==> src/rtl/mem_access_master.sv <==
// Data-memory initiator: turns MEM-stage load/store requests into word cycles on the
// data memory, adding byte/halfword access (read-modify-write stores, extending loads).
module mem_access_master #(
    parameter int ADDR_W = 10
) (
    input  logic              clk,
    input  logic              rst,
    input  logic              req,
    input  logic              we,
    input  logic [1:0]        size,
    input  logic              sign_ext,
    input  logic [31:0]       addr,
    input  logic [31:0]       wdata,
    output logic              busy,
    output logic              done,
    output logic              err,
    output logic [31:0]       rdata,
    output logic              WE_DM,
    output logic [ADDR_W-1:0] address1,
    output logic [31:0]       data,
    input  logic [31:0]       Dout
);

    typedef enum logic [2:0] {IDLE, RD, WR, FIN, ERR} state_t;

    state_t      state, state_next;
    logic        we_q;
    logic [1:0]  size_q;
    logic        sext_q;
    logic [1:0]  lane_q;
    logic [15:0] wdata_q;

    logic        bad_req;
    logic [7:0]  sel_byte;
    logic [15:0] sel_half;
    logic [31:0] load_val;
    logic [31:0] merged;

    // Address bits above the memory depth wrap around and are deliberately dropped.
    logic unused_addr_hi;
    assign unused_addr_hi = ^addr[31:ADDR_W+2];

    always_comb begin
        bad_req = 1'b0;
        case (size)
            2'b01:   bad_req = addr[0];
            2'b10:   bad_req = (addr[1:0] != 2'b00);
            2'b11:   bad_req = 1'b1;
            default: bad_req = 1'b0;
        endcase
    end

    always_ff @(posedge clk) begin
        if (rst)
            state <= IDLE;
        else
            state <= state_next;
    end

    // Word stores skip the read; everything else that is legal reads first.
    always_comb begin
        state_next = state;
        case (state)
            IDLE: begin
                if (req) begin
                    if (bad_req)
                        state_next = ERR;
                    else if (we && size == 2'b10)
                        state_next = WR;
                    else
                        state_next = RD;
                end
            end
            RD:      state_next = we_q ? WR : FIN;
            WR:      state_next = FIN;
            FIN:     state_next = IDLE;
            ERR:     state_next = IDLE;
            default: state_next = IDLE;
        endcase
    end

    always_comb begin
        sel_byte = Dout[{lane_q, 3'b000} +: 8];
        sel_half = lane_q[1] ? Dout[31:16] : Dout[15:0];
        load_val = Dout;
        case (size_q)
            2'b00:   load_val = {{24{sext_q & sel_byte[7]}}, sel_byte};
            2'b01:   load_val = {{16{sext_q & sel_half[15]}}, sel_half};
            default: load_val = Dout;
        endcase
        merged = Dout;
        if (size_q == 2'b00)
            merged[{lane_q, 3'b000} +: 8] = wdata_q[7:0];
        else if (lane_q[1])
            merged[31:16] = wdata_q[15:0];
        else
            merged[15:0] = wdata_q[15:0];
    end

    // All memory-side outputs change only here, so they are stable at the memory's negedge.
    always_ff @(posedge clk) begin
        if (rst) begin
            busy     <= 1'b0;
            done     <= 1'b0;
            err      <= 1'b0;
            WE_DM    <= 1'b0;
            rdata    <= '0;
            data     <= '0;
            address1 <= '0;
            we_q     <= 1'b0;
            size_q   <= 2'b00;
            sext_q   <= 1'b0;
            lane_q   <= 2'b00;
            wdata_q  <= '0;
        end else begin
            done  <= 1'b0;
            err   <= 1'b0;
            WE_DM <= 1'b0;
            busy  <= (state_next != IDLE);
            case (state)
                IDLE: begin
                    if (req) begin
                        we_q    <= we;
                        size_q  <= size;
                        sext_q  <= sign_ext;
                        lane_q  <= addr[1:0];
                        wdata_q <= wdata[15:0];
                        if (bad_req) begin
                            done <= 1'b1;
                            err  <= 1'b1;
                        end else begin
                            address1 <= addr[ADDR_W+1:2];
                            if (state_next == WR) begin
                                data  <= wdata;
                                WE_DM <= 1'b1;
                            end
                        end
                    end
                end
                RD: begin
                    if (we_q) begin
                        data  <= merged;
                        WE_DM <= 1'b1;
                    end else begin
                        rdata <= load_val;
                        done  <= 1'b1;
                    end
                end
                WR:      done <= 1'b1;
                default: ;
            endcase
        end
    end

endmodule
==> config.mk <==
export PLATFORM = ihp-sg13g2
export DESIGN_NAME = mem_access_master
export DESIGN_NICKNAME = d
export VERILOG_FILES = /design/src/rtl/mem_access_master.sv
export SDC_FILE = /design/constraint.sdc
export NUM_CORES = 1
export LEC_CHECK = 0
export BUFFER_PORTS_ARGS = -buffer_cell sg13g2_buf_1
export CORE_ASPECT_RATIO = 1.25
export CORE_MARGIN = 17
export CORE_UTILIZATION = 50
export CTS_BUF_LIST = sg13g2_buf_4
export DETAILED_ROUTE_END_ITERATION = 16
export PLACE_DENSITY = 0.82
export SLEW_MARGIN = 20
export SYNTH_ARGS = -nofsm -noshare
export SYNTH_HDL_FRONTEND = slang
export SYNTH_SLANG_ARGS = --single-unit
export TNS_END_PERCENT = 50
==> constraint.sdc <==
create_clock -name clk -period 1.2 [get_ports clk]
set_input_delay 0.18 -clock clk [delete_from_list [all_inputs] [get_ports clk]]
set_output_delay 0.18 -clock clk [all_outputs]
set_load 0.05 [all_outputs]
==> results.cfg <==
[yosys]
ys_warn_count = 1
syn_area_sq_mm = 0.0108
avgSynthCellArea_sq_um = 15.0
syn_inst = 722
synth.distinct_cells = 28
synth_seq_cells = 103
ys_seq_area_share_pct = 46.6

[sta]
post-route-period-util_pct = 96.6
rsz0062_at_grt = true
drv_fanout = 1
hold_viol = 0
setup_viol = 0
fmax_ghz = 0.863
worst_pin_slew_ns = 0.281
min_period_ns = 1.16
fin_skew_ns = 0.00797
setup_tns_ns = 0
setup_ws_ns = 0.0410
report.final.slew_viol_count = 0
maxSlewHeadroom_pct = 88.8

[pwr]
seq_power_share_pct = 51.7
swShare_pct = 32.8
combPwrFrac_pct = 36.8
p_int_w = 0.00766
switchingPower_w = 0.00375
vdd_drop_max_mv = 17.3
clockPowerShare_pct = 11.5
total_power_w = 0.0114
p_leak_nw = 509
p_per_area_mw_per_mm2 = 812

[place]
postPlaceCellArea_sq_mm = 0.0135
dp.cells = 1056
gp_congestion = 0.547
place_hpwl_microns = 23300
dpl_worst_slack_ns = -0.0563
io_buffer_count = 160

[flow_run]
drv_cap = 0

[cells_and_area]
final_area_sq_mm = 0.0141
drive_gt1_share_pct = 9.52
finish.net_count = 1188
antenna_cells = 0
final_cells = 1092
area_growth_pct = 29.6

[floorplan]
tapcell.inserted = 0
fp.dieH_microns = 199
io_pins = 181
rows = 43
core_sq_mm = 0.0213
die_x_microns = 166
initial_core_util_pct = 50.9
dieArea_sq_mm = 0.0329

[clock_network]
htreeDepth = 4
cts_root_buffer = buf_4
clock_latency_ns = 0.30
clkTransAtPathRegs_ns = 0.05
clock-sinks = 103
cts_tree = built
cts_buffers = 17
clockBufferDepth = 2

[worst_setup_path]
worstPathMaxFanout = 7
cp.required_ns = 1.38
endpoint = rdata[20]$_SDFFE_PP0P_
reg2reg_setup_slack_ns = 0.04
path_class = reg2reg
critPathLaunchType = flip-flop
r2r_cells = 6
cp_data_arrival_time_ns = 1.34
r2r_end = rdata[20]$_SDFFE_PP0P_
end_kind = flip-flop
crit_start = lane_q[0]$_SDFFE_PP0P_
r2r-start = lane_q[0]$_SDFFE_PP0P_

[detailed_routing]
drtPass1Iterations = 5
num_vias = 6395
post-route-drc-count = 0
ant_nets = 0
viasPerCell = 5.86
drt_iter0_markers = 538
metal3_length_microns = 11400
drt-wirelength-per-cell_microns = 25.8
wl_metal2_microns = 14700
wl_metal4_microns = 2110
top_layer = Metal5
wirelength_microns = 28200

[run_status]
violations = fanout limit
status = finished, violations left

[grt]
antenna_found_initial = 0
grt_pass1_vias = 6277
grt_usage_pct = 11.5
grt_first_pass_wirelength_microns = 42600
grt_max_degree = 17
grt-ovfl-total = 0

[hold_path]
hold_class = in2reg
## final cells by class
class                      instances  area (sq um)
sequential                       103          5060
multi-input combinational        528          5180
timing repair buffer             315          2680
clock buffer                      17           247
tie                              103           748
fill                            1163          7250
inverter                          17          94.3
clock inverter                     9          49.0
## worst min-delay path by stage
stage	cells past startpoint	from	endpoint
after global placement	2	data[25]$_SDFFE_PP0P_	data[25]$_SDFFE_PP0P_
final	3	addr[3]	address1[1]$_SDFFE_PP0P_
after global routing	3	addr[2]	address1[0]$_SDFFE_PP0P_
after CTS	3	addr[5]	address1[3]$_SDFFE_PP0P_
after detailed placement	2	data[24]$_SDFFE_PP0P_	data[24]$_SDFFE_PP0P_
after floorplan	2	we_q$_SDFFE_PP0P_	we_q$_SDFFE_PP0P_
## cells in the mapped netlist
cell      number  area share [%]
a21o_1        14             1.6
a21oi_1      103             8.6
a21oi_2        2            0.27
a221oi_1      19             2.5
a22oi_1       27             2.7
and2_1        12             1.0
buf_1         57             3.8
buf_2         10            0.84
buf_4          2            0.27
buf_8          4            0.87
dfrbpq_1     103              47
inv_1         17            0.85
mux2_1        24             4.0
mux4_1         1            0.35
nand2_1      106             7.1
nand2b_1       4            0.33
nand3_1       10            0.84
nand3b_1       1            0.12
nor2_1        16             1.1
nor2_2         1            0.10
nor2b_1       30             2.5
nor3_1        58             4.9
nor3_2         1            0.15
nor4_1         9            0.90
o21ai_1       84             7.0
or2_1          5            0.42
tiehi          1           0.067
xnor2_1        1            0.13
## through the flow
stage | hold slack, ns | utilization [%]
after floorplan | 0.275 | -
after global placement | 0.275 | 63.4
after detailed placement | 0.282 | 63.4
after CTS | 0.0262 | 64.8
after global routing | 0.00152 | 66.0
final | 0.0448 | 66.0
## cells in the final DEF (no fill, tap or decap), types with 24 or more instances in the layout
cell      netlist  routed
buf_2          10      32
nor3_1         58      55
dfrbpq_1      103      96
inv_1          17      25
a22oi_1        27      27
tiehi           1     103
buf_1          57     256
o21ai_1        84      84
mux2_1         24      24
buf_4           2      28
nor2b_1        30      29
nand2_1       106     105
a21oi_1       103     101
## state kept, by name, summed over array words and instances, names as in the netlist
signal	count
we_q	1
state	3
rdata	32
address1	10
busy	1
wdata_q	16
done	1
data	32
sext_q	1
WE_DM	1
lane_q	2
err	1
size_q	2
## per-layer routing
layer / vias to the layer above / GRT usage [%]
Metal2: 2854 / 31.3
Metal4: 2 / 1.02
Metal3: 278 / 16.0
Metal1: 3261 / -
Metal5: - / 0
## logic make-up after synthesis
family | synth area share, %
other | 0.0670
buffers and inverters | 6.65
xor gates and xnor gates | 0.134
muxes | 4.37
AOI/OAI and AO/OA | 22.8
DFF | 46.6
and+or+nand+nor | 19.4
## timing repair
action                                  4_1_cts  5_1_grt
endpoints found under the setup margin       12       69
pin swaps                                     0       12
setup buffers                                 1        8
resized for setup                             2       39
hold buffers                                  0        1
hold endpoints to repair                      0        1
## worst max-delay path, stage by stage, from the launching register on
cell and delay (ns):
dfrbpq_2 0.23, buf_1 0.12, mux4_1 0.23, and2_1 0.11, a21oi_2 0.12, buf_2 0.15
a21oi_1 0.08
## power by group through the flow
stage | clock network, W | logic [W] | registers, W
global route | 0.00146 | 0.00450 | 0.00595
global placement | 0 | 0.00397 | 0.00594
floorplan | 0 | 0.00182 | 0.00687
finish | 0.00131 | 0.00420 | 0.00590
detailed placement | 0 | 0.00405 | 0.00597
CTS | 0.00134 | 0.00406 | 0.00590
Power figures use the tool's default switching activity.
